This run uses the ASAP7 PDK with modified .lib files. The gates' delay, capacitance and power values were changed, so the results differ from those of the original ASAP7. The other PDK files (.lef, .gds, wire RC) are unchanged.

`config.mk`:
```
export PLATFORM = asap7
export DESIGN_NAME = rtport_tx
export DESIGN_NICKNAME = d
export VERILOG_FILES = /design/src/rtl/rtport_tx.sv
export SDC_FILE = /design/constraint.sdc
export NUM_CORES = 2
export LEC_CHECK = 0
export ABC_AREA = 1
export BUFFER_PORTS_ARGS = -buffer_cell BUFx3_ASAP7_75t_R
export CORE_ASPECT_RATIO = 1.5
export CORE_MARGIN = 3
export CORE_UTILIZATION = 40
export CORNER = WC
export CTS_CLUSTER_SIZE = 30
export DETAILED_ROUTE_END_ITERATION = 12
export SYNTH_ARGS = -nofsm -noshare
export SYNTH_HDL_FRONTEND = slang
export SYNTH_SLANG_ARGS = --single-unit
export TNS_END_PERCENT = 1
export WC_NLDM_LIB_FILES = /design/modified/asap7sc7p5t_AO_RVT_SS_nldm_211120.lib /design/modified/asap7sc7p5t_INVBUF_RVT_SS_nldm_220122.lib /design/modified/asap7sc7p5t_OA_RVT_SS_nldm_211120.lib /design/modified/asap7sc7p5t_SIMPLE_RVT_SS_nldm_211120.lib /design/modified/asap7sc7p5t_SEQ_RVT_SS_nldm_220123.lib
```
`constraint.sdc`:
```
# times in ps, capacitances in fF
create_clock -name clk -period 270 [get_ports clk]
set_clock_uncertainty 15 [all_clocks]
set_input_delay 27 -clock clk [delete_from_list [all_inputs] [get_ports clk]]
set_output_delay 27 -clock clk [all_outputs]
set_load 1 [all_outputs]
```
`src/rtl/rtport_tx.sv`:
```
// Transmit end of the RTPort req/ack link: valid/ready FIFO feeding a four-phase req/ack sender.
// Optional macro RTPORT_TX_ACK_SYNC_EN adds a 2-flop synchronizer on tx_ack for cross-clock neighbours.
module rtport_tx #(
    parameter int WIDTH = 512,
    parameter int DEPTH = 4
) (
    input  logic                     clk,
    input  logic                     rst_n,
    input  logic                     in_valid,
    output logic                     in_ready,
    input  logic [WIDTH-1:0]         in_data,
    output logic                     tx_req,
    input  logic                     tx_ack,
    output logic [WIDTH-1:0]         tx_data,
    output logic [$clog2(DEPTH):0]   count,
    output logic                     busy
);
    localparam int AW = $clog2(DEPTH);
    localparam int CW = AW + 1;

    typedef enum logic [1:0] {
        IDLE    = 2'd0,
        REQ     = 2'd1,
        RELEASE = 2'd2
    } state_t;

    state_t             state_q, state_d;
    logic [WIDTH-1:0]   mem_q [DEPTH];
    logic [AW-1:0]      wr_ptr_q, rd_ptr_q;
    logic [CW-1:0]      count_q;
    logic               tx_req_q, tx_req_d;
    logic [WIDTH-1:0]   tx_data_q, tx_data_d;
    logic               push, pop;
    logic               ack_s;

`ifdef RTPORT_TX_ACK_SYNC_EN
    logic ack_meta_q, ack_sync_q;

    always_ff @(posedge clk) begin
        if (!rst_n) begin
            ack_meta_q <= 1'b0;
            ack_sync_q <= 1'b0;
        end else begin
            ack_meta_q <= tx_ack;
            ack_sync_q <= ack_meta_q;
        end
    end

    assign ack_s = ack_sync_q;
`else
    assign ack_s = tx_ack;
`endif

    // No bypass: a full FIFO refuses a push even when the FSM pops in the same cycle.
    assign in_ready = rst_n && (count_q != CW'(DEPTH));
    assign push     = in_valid && in_ready;

    always_comb begin
        state_d   = state_q;
        tx_req_d  = tx_req_q;
        tx_data_d = tx_data_q;
        pop       = 1'b0;
        case (state_q)
            IDLE: begin
                if (count_q != '0 && !ack_s) begin
                    tx_data_d = mem_q[rd_ptr_q];
                    pop       = 1'b1;
                    tx_req_d  = 1'b1;
                    state_d   = REQ;
                end
            end
            REQ: begin
                if (ack_s) begin
                    tx_req_d = 1'b0;
                    state_d  = RELEASE;
                end
            end
            RELEASE: begin
                if (!ack_s) begin
                    if (count_q != '0) begin
                        tx_data_d = mem_q[rd_ptr_q];
                        pop       = 1'b1;
                        tx_req_d  = 1'b1;
                        state_d   = REQ;
                    end else begin
                        state_d = IDLE;
                    end
                end
            end
            default: begin
                tx_req_d = 1'b0;
                state_d  = IDLE;
            end
        endcase
    end

    always_ff @(posedge clk) begin
        if (push) begin
            mem_q[wr_ptr_q] <= in_data;
        end
    end

    // Pointers are AW bits wide, so natural overflow gives the modulo-DEPTH wrap.
    always_ff @(posedge clk) begin
        if (!rst_n) begin
            state_q   <= IDLE;
            tx_req_q  <= 1'b0;
            tx_data_q <= '0;
            wr_ptr_q  <= '0;
            rd_ptr_q  <= '0;
            count_q   <= '0;
        end else begin
            state_q   <= state_d;
            tx_req_q  <= tx_req_d;
            tx_data_q <= tx_data_d;
            if (push) begin
                wr_ptr_q <= wr_ptr_q + 1'b1;
            end
            if (pop) begin
                rd_ptr_q <= rd_ptr_q + 1'b1;
            end
            case ({push, pop})
                2'b10:   count_q <= count_q + 1'b1;
                2'b01:   count_q <= count_q - 1'b1;
                default: count_q <= count_q;
            endcase
        end
    end

    assign tx_req  = tx_req_q;
    assign tx_data = tx_data_q;
    assign count   = count_q;
    assign busy    = (state_q != IDLE) || (count_q != '0);

endmodule

```
`asap7_excerpts/config.mk`:
```
# Excerpt of asap7/config.mk
# The design's config.mk overrides what is set with ?=.
export DONT_USE_CELLS          = *x1p*_ASAP7* *xp*_ASAP7*
export DONT_USE_CELLS          += SDF* ICG*
export MIN_ROUTING_LAYER       ?= M2
export MIN_CLK_ROUTING_LAYER   ?= M4
export MAX_ROUTING_LAYER       ?= M7
```
`asap7_excerpts/tech.lef`:
```
# Excerpt of asap7/lef/asap7_tech_1x_201209.lef
LAYER M2
  TYPE ROUTING ;
  DIRECTION HORIZONTAL ;
  WIDTH 0.018 ;
  PITCH 0.045 0.036 ;
END M2
LAYER M3
  TYPE ROUTING ;
  DIRECTION VERTICAL ;
  PITCH 0.036 ;
  WIDTH 0.018 ;
END M3
LAYER M4
  TYPE ROUTING ;
  DIRECTION HORIZONTAL ;
  PITCH 0.048 ;
  WIDTH 0.024 ;
END M4
LAYER M5
  TYPE ROUTING ;
  DIRECTION VERTICAL ;
  PITCH 0.048 ;
  WIDTH 0.024 ;
END M5
LAYER M6
  TYPE ROUTING ;
  DIRECTION HORIZONTAL ;
  PITCH 0.064 ;
  WIDTH 0.032 ;
END M6
LAYER M7
  TYPE ROUTING ;
  DIRECTION VERTICAL ;
  PITCH 0.064 ;
  WIDTH 0.032 ;
  TYPE ROUTING ;
  DIRECTION VERTICAL ;
END M7
# Excerpt of asap7/lef/asap7sc7p5t_28_R_1x_220121a.lef
SITE asap7sc7p5t
  CLASS CORE ;
  SIZE 0.054 BY 0.270 ;
END asap7sc7p5t
```
`asap7_excerpts/setRC.tcl`:
```
# Excerpt of asap7/setRC.tcl
# kohm/um and fF/um, for estimates until the routed wires are extracted.
set_layer_rc -layer M2 -resistance 4.62311E-02 -capacitance 1.84542E-01
set_layer_rc -layer M3 -resistance 3.63251E-02 -capacitance 1.53955E-01
set_layer_rc -layer M4 -resistance 2.03083E-02 -capacitance 1.89434E-01
set_layer_rc -layer M5 -resistance 1.93005E-02 -capacitance 1.71593E-01
set_layer_rc -layer M6 -resistance 1.18619E-02 -capacitance 1.76146E-01
set_layer_rc -layer M7 -resistance 1.25311E-02 -capacitance 1.47030E-01
set_wire_rc -signal -resistance 3.23151E-02 -capacitance 1.73323E-01
set_wire_rc -clock -resistance 5.13971E-02 -capacitance 1.44549E-01
```
`asap7_excerpts/modified/cells.lib`:
```
/* modified .lib (not the original values) */
/* Excerpt of the modified library that the flow read. Cells: for some kinds of gate, the type with
   the most total area after synthesis. It also covers part of the worst setup path after synthesis.
   Delay tables are given for some arcs of that path, cut to the rows and columns near its slews and
   loads. Of an arc's conditions, only those that set its delay on the path are kept. The other
   tables are samples, cut to their first index points. Units and nominal conditions, the same in
   each file, are given once. Other cells, attributes and tables are omitted. */
/* /design/modified/asap7sc7p5t_AO_RVT_SS_nldm_211120.lib (modified) */
library (asap7sc7p5t_AO_RVT_SS_nldm_211120) {
  delay_model : table_lookup;
  capacitive_load_unit (1,ff);
  leakage_power_unit : "1pW";
  time_unit : "1ps";
  voltage_unit : "1V";
  nom_voltage : 0.63;
  lu_table_template (delay_template_7x7_x1) {
    variable_1 : input_net_transition;
    variable_2 : total_output_net_capacitance;
  }
  cell (AO21x1_ASAP7_75t_R) {
    area : 0.08748;
    leakage_power () {
      value : 925.431;
    }
    pin (Y) {
      direction : output;
      function : "(A1 * A2) + (B)";
      timing () {
        related_pin : "A1";
        timing_sense : positive_unate;
        timing_type : combinational;
        cell_rise (delay_template_7x7_x1) {
          index_1 ("5, 10, 20");
          index_2 ("0.72, 1.44, 2.88");
          values ( \
            "18.3978, 22.3127, 29.5256", \
            "19.3393, 23.2565, 30.4683", \
            "21.1602, 25.0519, 32.266" \
          );
        }
      }
    }
    pin (A1) {
      direction : input;
      capacitance : 0.40646;
    }
    pin (A2) {
      direction : input;
      capacitance : 0.417319;
    }
    pin (B) {
      direction : input;
      capacitance : 0.418021;
    }
  }
}
/* /design/modified/asap7sc7p5t_INVBUF_RVT_SS_nldm_220122.lib (modified) */
library (asap7sc7p5t_INVBUF_RVT_SS_nldm_211120) {
  lu_table_template (delay_template_7x7_x1) {
    variable_1 : input_net_transition;
    variable_2 : total_output_net_capacitance;
  }
  cell (BUFx2_ASAP7_75t_R) {
    area : 0.0729;
    leakage_power () {
      value : 1018.39;
    }
    pin (Y) {
      direction : output;
      function : "A";
    }
    pin (A) {
      direction : input;
      capacitance : 0.390005;
    }
  }
  cell (BUFx4f_ASAP7_75t_R) {
    area : 0.11664;
    pin (Y) {
      direction : output;
      function : "A";
      timing () {
        related_pin : "A";
        timing_sense : positive_unate;
        timing_type : combinational;
        cell_rise (delay_template_7x7_x1) {
          index_1 ("10, 20");
          index_2 ("2.88, 5.76, 11.52");
          values ( \
            "14.4869, 17.5333, 23.1405", \
            "16.6803, 19.7208, 25.2788" \
          );
        }
      }
    }
    pin (A) {
      direction : input;
      capacitance : 0.730431;
    }
  }
  cell (INVx1_ASAP7_75t_R) {
    area : 0.04374;
    leakage_power () {
      value : 360.651;
    }
    pin (Y) {
      direction : output;
      function : "!A";
    }
    pin (A) {
      direction : input;
      capacitance : 0.590341;
    }
  }
  cell (INVx2_ASAP7_75t_R) {
    area : 0.05832;
    pin (Y) {
      direction : output;
      function : "!A";
      timing () {
        related_pin : "A";
        timing_sense : negative_unate;
        timing_type : combinational;
        cell_fall (delay_template_7x7_x1) {
          index_1 ("10, 20");
          index_2 ("1.44, 2.88");
          values ( \
            "5.58342, 7.67041", \
            "7.47471, 9.90958" \
          );
        }
      }
    }
    pin (A) {
      direction : input;
      capacitance : 1.13155;
    }
  }
  cell (INVx3_ASAP7_75t_R) {
    area : 0.0729;
    pin (Y) {
      direction : output;
      function : "!A";
      timing () {
        related_pin : "A";
        timing_sense : negative_unate;
        timing_type : combinational;
        cell_fall (delay_template_7x7_x1) {
          index_1 ("10, 20, 40");
          index_2 ("2.88, 5.76");
          values ( \
            "6.36309, 9.15674", \
            "8.48827, 11.3954", \
            "11.5153, 15.4729" \
          );
        }
      }
    }
    pin (A) {
      direction : input;
      capacitance : 1.67501;
    }
  }
}
/* /design/modified/asap7sc7p5t_OA_RVT_SS_nldm_211120.lib (modified) */
library (asap7sc7p5t_OA_RVT_SS_nldm_211120) {
  lu_table_template (delay_template_7x7_x1) {
    variable_1 : input_net_transition;
    variable_2 : total_output_net_capacitance;
  }
  power_lut_template (power_template_7x7_x1) {
    variable_1 : input_transition_time;
    variable_2 : total_output_net_capacitance;
  }
  cell (OAI21x1_ASAP7_75t_R) {
    area : 0.11664;
    leakage_power () {
      value : 878.237;
    }
    pin (Y) {
      direction : output;
      function : "(!A1 * !A2) + (!B)";
      timing () {
        related_pin : "B";
        timing_sense : negative_unate;
        timing_type : combinational;
        when : "(!A1 * A2)";
        cell_rise (delay_template_7x7_x1) {
          index_1 ("5, 10");
          index_2 ("0.72, 1.44");
          values ( \
            "6.8822, 8.94356", \
            "8.40176, 10.4532" \
          );
        }
      }
      internal_power () {
        related_pin : "B";
        when : "(!A1 * A2)";
        rise_power (power_template_7x7_x1) {
          index_1 ("5, 10");
          index_2 ("0.72, 1.44");
          values ( \
            "0.270726, 0.274113", \
            "0.265913, 0.269293" \
          );
        }
      }
    }
    pin (A1) {
      direction : input;
      capacitance : 0.98711;
    }
    pin (A2) {
      direction : input;
      capacitance : 0.839392;
    }
    pin (B) {
      direction : input;
      capacitance : 1.12086;
    }
  }
}
/* /design/modified/asap7sc7p5t_SIMPLE_RVT_SS_nldm_211120.lib (modified) */
library (asap7sc7p5t_SIMPLE_RVT_SS_nldm_211120) {
  lu_table_template (delay_template_7x7_x1) {
    variable_1 : input_net_transition;
    variable_2 : total_output_net_capacitance;
  }
  power_lut_template (power_template_7x7_x1) {
    variable_1 : input_transition_time;
    variable_2 : total_output_net_capacitance;
  }
  cell (AND2x2_ASAP7_75t_R) {
    area : 0.08748;
    leakage_power () {
      value : 1490.58;
    }
    pin (Y) {
      direction : output;
      function : "(A * B)";
      timing () {
        related_pin : "A";
        timing_sense : positive_unate;
        timing_type : combinational;
        cell_rise (delay_template_7x7_x1) {
          index_1 ("5, 10");
          index_2 ("1.44, 2.88");
          values ( \
            "20.3988, 24.4889", \
            "21.4267, 25.5149" \
          );
        }
      }
    }
    pin (A) {
      direction : input;
      capacitance : 0.340097;
    }
    pin (B) {
      direction : input;
      capacitance : 0.372695;
    }
  }
  cell (NAND2x1_ASAP7_75t_R) {
    area : 0.08748;
    leakage_power () {
      value : 938.308;
    }
    pin (Y) {
      direction : output;
      function : "(!A) + (!B)";
      internal_power () {
        related_pin : "B";
        rise_power (power_template_7x7_x1) {
          index_1 ("5, 10");
          index_2 ("0.72, 1.44");
          values ( \
            "0.137802, 0.142113", \
            "0.132143, 0.13754" \
          );
        }
      }
    }
    pin (A) {
      direction : input;
      capacitance : 0.721421;
    }
    pin (B) {
      direction : input;
      capacitance : 0.721066;
    }
  }
  cell (NAND3x2_ASAP7_75t_R) {
    area : 0.2916;
    pin (Y) {
      direction : output;
      function : "(!A) + (!B) + (!C)";
      timing () {
        related_pin : "A";
        timing_sense : negative_unate;
        timing_type : combinational;
        cell_rise (delay_template_7x7_x1) {
          index_1 ("10, 20");
          index_2 ("2.88, 5.76");
          values ( \
            "11.518, 16.7658", \
            "13.4144, 18.6659" \
          );
        }
        cell_fall (delay_template_7x7_x1) {
          index_1 ("20, 40");
          index_2 ("1.44, 2.88");
          values ( \
            "7.87919, 9.75375", \
            "9.87736, 12.4065" \
          );
        }
      }
    }
    pin (A) {
      direction : input;
      capacitance : 1.92445;
    }
    pin (B) {
      direction : input;
      capacitance : 1.87923;
    }
    pin (C) {
      direction : input;
      capacitance : 1.72089;
    }
  }
  cell (OR3x1_ASAP7_75t_R) {
    area : 0.08748;
    leakage_power () {
      value : 564.818;
    }
    pin (Y) {
      direction : output;
      function : "(A) + (B) + (C)";
      timing () {
        related_pin : "A";
        timing_sense : positive_unate;
        timing_type : combinational;
        cell_rise (delay_template_7x7_x1) {
          index_1 ("5, 10");
          index_2 ("0.72, 1.44");
          values ( \
            "12.7055, 15.9243", \
            "13.8574, 17.092" \
          );
        }
      }
    }
    pin (A) {
      direction : input;
      capacitance : 0.472294;
    }
    pin (B) {
      direction : input;
      capacitance : 0.439377;
    }
    pin (C) {
      direction : input;
      capacitance : 0.439825;
    }
  }
  cell (XOR2x2_ASAP7_75t_R) {
    area : 0.16038;
    leakage_power () {
      value : 1645.77;
    }
    pin (Y) {
      direction : output;
      function : "(A * !B) + (!A * B)";
      timing () {
        related_pin : "A";
        timing_sense : positive_unate;
        timing_type : combinational;
        when : "!B";
        cell_rise (delay_template_7x7_x1) {
          index_1 ("5, 10");
          index_2 ("1.44, 2.88");
          values ( \
            "19.114, 22.6469", \
            "19.9568, 23.4822" \
          );
        }
      }
    }
    pin (A) {
      direction : input;
      capacitance : 0.787947;
    }
    pin (B) {
      direction : input;
      capacitance : 0.838075;
    }
  }
}
/* /design/modified/asap7sc7p5t_SEQ_RVT_SS_nldm_220123.lib (modified) */
library (asap7sc7p5t_SEQ_RVT_SS_nldm_220123) {
  lu_table_template (delay_template_7x7) {
    variable_1 : input_net_transition;
    variable_2 : total_output_net_capacitance;
  }
  power_lut_template (passive_power_template_7x1) {
    variable_1 : input_transition_time;
  }
  cell (DFFHQNx1_ASAP7_75t_R) {
    area : 0.2916;
    leakage_power () {
      value : 1637.08;
    }
    pin (QN) {
      direction : output;
      function : "IQN";
      timing () {
        related_pin : "CLK";
        timing_sense : non_unate;
        timing_type : rising_edge;
        cell_fall (delay_template_7x7) {
          index_1 ("5, 10");
          index_2 ("2.88, 5.76");
          values ( \
            "86.7162, 104.994", \
            "88.4651, 106.748" \
          );
        }
      }
    }
    pin (CLK) {
      direction : input;
      capacitance : 0.384109;
      internal_power () {
        when : "(!D * !QN)";
        fall_power (passive_power_template_7x1) {
          index_1 ("5, 10");
          values ( \
            "0.509971, 0.507595" \
          );
        }
      }
    }
    pin (D) {
      direction : input;
      capacitance : 0.451264;
    }
    ff (IQN,IQNN) {
      clocked_on : "CLK";
      next_state : "!D";
    }
  }
}
```
(results with the modified .lib)
[After elaboration in Yosys (flattened, before gate mapping)]
Memories as Yosys holds them, arrays and structs flattened. A register that Yosys moved wholly into a read port is not among the register bits.
Cells that the tools add are included.
Word-level totals
  memory bits (writable): 2048
  memories: 1
  output and inout bits: 518
  input bits: 516
  flip-flop bits (word level): 522
  word-level logic and storage cells: 56
Memory list
  mem_q: depth 4, bits a word 512, read ports 1, clocked after Yosys merged registers in 1, write ports 1, RTL line 28  | logic [WIDTH-1:0] mem_q [DEPTH];
Cells by class
  $add $sub $neg: 4
  reduce and logical (&&, ||, !) cells: 13
  eq/ne operators: 9
  muxes and demuxes: 23
Operators with widths (number)
  512-bit 2-to-1 mux: 3
  512-bit one-hot mux with 2 select lines: 1
  1-bit 2-to-1 mux: 10
  2-bit 2-to-1 mux: 5
  2-bit != test, second input constant: 4
  4-bit AND reduction: 2
  2-bit one-hot mux with 3 select lines: 1
  3-bit one-hot mux with 2 select lines: 1
  2-bit nonzero test: 3
  2-bit by 1-bit adder with 2-bit output, second input constant: 2
  2-bit by 1-bit == test with 1-bit output, second input constant: 2
  2-bit == test, second input constant: 2
  3-bit by 1-bit adder with 3-bit output, second input constant: 1
  1-bit logical AND: 3
  3-bit != test, second input constant: 1
  1-bit one-hot mux with 3 select lines: 1
  3-bit AND reduction: 1
  3-bit nonzero test: 1
  3-bit by 1-bit subtractor with 3-bit output, second input constant: 1
  2-bit zero test: 1
  1-bit one-hot mux with 2 select lines: 1
  1-bit zero test: 1
  1-bit logical OR: 1

[Logic depth before layout (Yosys ltp)]
  word-level depth: 6
  mapped depth: 13
  gate-level depth less buffers: 10

[Least setup slack after synthesis]
No wires, ideal clock.
  path type: register -> register
  from: register count_q[2], in the netlist count[2]
  to: memory mem_q[1][153]
  required time: 226.6 ps
  period minus slack after synthesis: 288.0 ps
  data arrival time: 244.5 ps
  buffers on the path: 3
  stages on the path, launching flop included: 13
  library setup time: 28.4 ps
  setup slack: -18.0 ps
  cell sequence: DFFHQNx1 > INVx3 > NAND3x2 > NAND3x2 > INVx3 > NAND2x2 > INVx2 > NAND2x2 > BUFx3 > BUFx4f > BUFx3 > NAND2x1 > OAI21x1
On the way
  longest elaborated chain between the ends: 5
Ends and longest elaborated chain
  from (decl): RTL line 30  | logic [CW-1:0] count_q;
  from (signal assigned): RTL line 123  | 2'b10: count_q <= count_q + 1'b1;
  from (signal assigned): RTL line 124  | 2'b01: count_q <= count_q - 1'b1;
  from (signal assigned): RTL line 125  | default: count_q <= count_q;
  3-bit != test: RTL line 55  | assign in_ready = rst_n && (count_q != CW'(DEPTH));
  1-bit logical AND: RTL line 55
  1-bit logical AND: RTL line 56  | assign push = in_valid && in_ready;
  1-bit 2-to-1 mux: RTL line 98  | if (push) begin
  1-bit 2-to-1 mux (not written as such): RTL line 99  | mem_q[wr_ptr_q] <= in_data;
  to (decl): RTL line 28
Every way passes these cells.

[Use of the excerpt's cells after synthesis]
Cells by type
  DFFHQNx1: number 2572, area of all instances 749.995 µm²
  OAI21x1: number 2049, area of all instances 238.995 µm²
  NAND2x1: number 2378, area of all instances 208.027 µm²
  AO21x1: number 2051, area of all instances 179.421 µm²
  INVx1: number 3601, area of all instances 157.508 µm²
  BUFx2: number 746, area of all instances 54.383 µm²
  BUFx4f: number 37, area of all instances 4.316 µm²
  NAND3x2: number 2, area of all instances 0.583 µm²
  OR3x1: number 4, area of all instances 0.350 µm²
  AND2x2: number 3, area of all instances 0.262 µm²
  INVx2: number 4, area of all instances 0.233 µm²
  XOR2x2: number 1, area of all instances 0.160 µm²
  INVx3: number 2, area of all instances 0.146 µm²
  other types (8): number 1430, area of all instances 187.178 µm²
  all cells: number 14880, area of all instances 1781.559 µm²

[Slew, load and delay along the worst setup path after synthesis]
No wires, ideal clock.
Start of the path
  path type: register -> register
  clock arrival at the launching flip-flop: 0.0 ps
Arc by arc
  DFFHQNx1: timing arc CLK -> QN, edge in and out rise -> fall, input transition 0.0 ps, fanout 3, load capacitance 3.49 fF, arc delay 88.9 ps, arrival at the output 88.9 ps
  INVx3: timing arc A -> Y, edge in and out fall -> rise, input transition 58.2 ps, fanout 4, load capacitance 4.08 fF, arc delay 17.3 ps, arrival at the output 106.1 ps
  NAND3x2: timing arc A -> Y, edge in and out rise -> fall, input transition 20.7 ps, fanout 2, load capacitance 2.30 fF, arc delay 9.1 ps, arrival at the output 115.2 ps
  NAND3x2: timing arc A -> Y, edge in and out fall -> rise, input transition 11.0 ps, fanout 5, load capacitance 4.46 fF, arc delay 14.6 ps, arrival at the output 129.8 ps
  INVx3: timing arc A -> Y, edge in and out rise -> fall, input transition 27.7 ps, fanout 4, load capacitance 3.87 fF, arc delay 10.8 ps, arrival at the output 140.6 ps
  NAND2x2: timing arc B -> Y, edge in and out fall -> rise, input transition 11.4 ps, fanout 3, load capacitance 2.27 fF, arc delay 9.5 ps, arrival at the output 150.1 ps
  INVx2: timing arc A -> Y, edge in and out rise -> fall, input transition 14.6 ps, fanout 2, load capacitance 2.21 fF, arc delay 7.6 ps, arrival at the output 157.7 ps
  NAND2x2: timing arc B -> Y, edge in and out fall -> rise, input transition 8.4 ps, fanout 7, load capacitance 2.79 fF, arc delay 9.9 ps, arrival at the output 167.6 ps
  BUFx3: timing arc A -> Y, edge in and out rise -> rise, input transition 16.6 ps, fanout 10, load capacitance 5.26 fF, arc delay 20.4 ps, arrival at the output 188.0 ps
  BUFx4f: timing arc A -> Y, edge in and out rise -> rise, input transition 18.0 ps, fanout 10, load capacitance 4.52 fF, arc delay 18.0 ps, arrival at the output 206.0 ps
  BUFx3: timing arc A -> Y, edge in and out rise -> rise, input transition 12.9 ps, fanout 10, load capacitance 7.21 fF, arc delay 22.1 ps, arrival at the output 228.1 ps
  NAND2x1: timing arc B -> Y, edge in and out rise -> fall, input transition 23.3 ps, fanout 1, load capacitance 1.12 fF, arc delay 8.9 ps, arrival at the output 237.0 ps
  OAI21x1: timing arc B -> Y, edge in and out fall -> rise, input transition 9.8 ps, fanout 1, load capacitance 0.45 fF, arc delay 7.6 ps, arrival at the output 244.5 ps
At the end point
  data arrival time: 244.5 ps
  required time: 226.6 ps
  setup slack: -18.0 ps

(results with the modified .lib)
==> metrics.yaml <==
outcome: "finished with violations"
violations: "setup timing"
crit_family: "flip-flops"
clock_sinks: 2572
layout.nets: 20100
drcViolationCount: 0
core_area_mm2: 0.00442
synth_fa_ha_area_share_pct: 0
synth_compound_area_share_pct: 26.4
synth_cell_types: 21
min_period_over_period_pct: 118
diodes: 0
postSynthCellCount: 14900
routedWlPerCell_um: 2.38
port_buffers: 1033
ys_seq_elements: 2572
synthFlopType: "DFFHQNx1"
hp-start: "rst_n"
drv_slew: 0
post_drt_via_cell_ratio: 6.58
gr-usage-all-layers_pct: 10.7
num_rows: 301
synth_common_cells: "3,601 x INVx1, 2,572 x DFFHQNx1, 2,378 x NAND2x1"
setup_violations: 2527
worst_pin_slew_ps: 177
nFillCells: 21500
synth-seq-area-share_pct: 42.1
worst_ep_required_time_ps: 324
rsz0062_at_grt: "true"
first_pass_iters: 5
leakagePower_nw: 16800
synthArstFlopShare_pct: 0
multi_input_area_um2: 796
dieHeight_um: 87.7
syn-num-nets: 15400
netlist_area_mm2: 0.00178
synthTopCellsByArea: "DFFHQNx1 42%, OAI21x1 13%, NAND2x1 12%"
grt_pass1_wl_mm: 72.2
cp_num_buf_inv: 4
yosysTopAreaCell: "DFFHQNx1"
stdcell_count: 20600
slew_headroom_pct: 44.5
cpPeakStageDelay_ps: 110
wl_mm: 49.0
cts_buffers: 166
clockRootBuffer: "BUFx16f"
regArea_um2: 750
gp_congestion: 0.567
cts_tree: "built"
syn_area_per_cell_um2: 0.120
timing.hold.ws_ps: 10.7
synthSimpleGateAreaFrac_pct: 18.1
cpMaxStageDelayCell: "DFFHQNx3"
hold_viol_final: 0
startpoint_type: "flop"
fmax_ghz: 3.14
path_clk_slew_ps: 11
dieArea_mm2: 0.00531
ir_drop_mv: 11.9
min_period_ps: 319
grt-ovfl-total: 0
grt_max_degree: 58
syn_to_final_growth_pct: 28.8
end_kind: "flop"
first_global_vias: 125000
powerDensity_mw_per_mm2: 16100
yosysMostFrequentCell: "INVx1"
cp_max_fo: 8
vias: 136000
path_cells: "BUFx6f, BUFx12f, BUFx12f, AO21x1, AO21x1, NAND3x1, NAND2x1, INVx1"
setup_tns_ps: -68138
cts_max_level: 4
first_iter_violations: 2126
antenna_left: 0
drv_cap: 0
synth_top_area_share_pct: 42.1
synth_comb_area_leader: "compound AO/OA/AOI/OAI gates"
pin_count: 1034
layout_setup_ws_ps: -48.7
hpwl_mm: 34.8
holdCritPathClass: "in2reg"
yosys_warnings: 1
drive_gt1_share_pct: 33.3
initial_core_util_pct: 40.3
die_x_um: 60.5
arrival_ps: 372
dp_cells: 16800
clock_latency_ps: 92
synth_xor_area_share_pct: 0.00900
critical_path_class: "reg2reg"
clockBufferDepth: 4
## state kept, by name, summed over array words and instances, names as in the netlist, named ones only
| name | flops |
|---|---|
| tx_data | 512 |
| count | 3 |
| mem_q | 2048 |
| tx_req | 1 |
| wr_ptr_q | 2 |
| rd_ptr_q | 2 |
| state_q | 2 |
## where the power goes
group | switching, mW | total (mW) | internal, mW | leakage (nW)
Sequential | 1.17 | 17.1 | 15.9 | 3750
Combinational | 7.07 | 13.5 | 6.44 | 12000
Clock | 2.93 | 6.37 | 3.44 | 1000
## final timing paths
check                           slack, ps             to  cells after the start
worst min register to register         61  mem_q[3][315]                      3
worst max-delay path                  -49   tx_data[426]                      8
worst min-delay path                   11    wr_ptr_q[0]                      6
worst max register to register        -49   tx_data[426]                      8
## final cells by class
class	instances	share of cell area, %
multi-input combinational	7731	34.7
clock buffer	246	3.56
timing repair buffer	5500	20.8
sequential	2572	32.7
tap	905	1.15
inverter	3607	6.90
clock inverter	49	0.229
## layer usage
metal	wire [µm]	global-route usage, %
M7	0	0
M6	1	0
M5	1460	1.97
M4	5170	3.45
M3	24200	22.6
M2	18200	23.6
## worst reg2reg max path, delay by kind of cell, from the launching register on
family,cells,stage delay (ps)
buffers and inverters,4,104
and+or+nand+nor,2,20
AOI/OAI and AO/OA,2,49
DFF,1,110
## through the flow
stage | power [mW] | instance area (µm²) | util (%) | worst slack [ps]
6_report | 36.9 | 2300 | 51.9 | -48.7
2_1_floorplan | 27.2 | 1780 | - | -16.6
5_1_grt | 38.3 | 2300 | 51.9 | -53.9
3_5_place_dp | 30.1 | 1930 | 43.6 | -44.7
3_3_place_gp | 30.1 | 1930 | 43.6 | -46.3
4_1_cts | 37.0 | 2280 | 51.5 | -40.5
## repair_timing
item,CTS,global route
setup buffers,20,12
endpoints found under the setup margin,2572,2551
hold endpoints to repair,2142,80
hold buffers,3420,85
pin swaps,82,38
gates resized for setup,175,119
gates cloned,2,10
## cell families after synthesis
family	after synthesis
buffers and inverters	4577
AOI/OAI and AO/OA	4615
DFF	2572
and+or+nand+nor	3115
xor gates and xnor gates	1
## placed cells by master (no fill, tap or decap), types with 4 or more instances in the layout
cell type / n
OR3x1: 4
INVx3: 13
BUFx12f: 112
BUFx10: 7
BUFx24: 159
INVx2: 30
DFFHQNx1: 2570
BUFx3: 1399
NAND3x1: 520
BUFx16f: 17
AO21x1: 2050
BUFx6f: 458
NAND2x2: 234
NAND2x1: 2349
OAI21x1: 2049
OA21x2: 512
BUFx2: 3537
BUFx4f: 55
INVx1: 3598
Note: power is estimated with default switching activity, not from simulation.
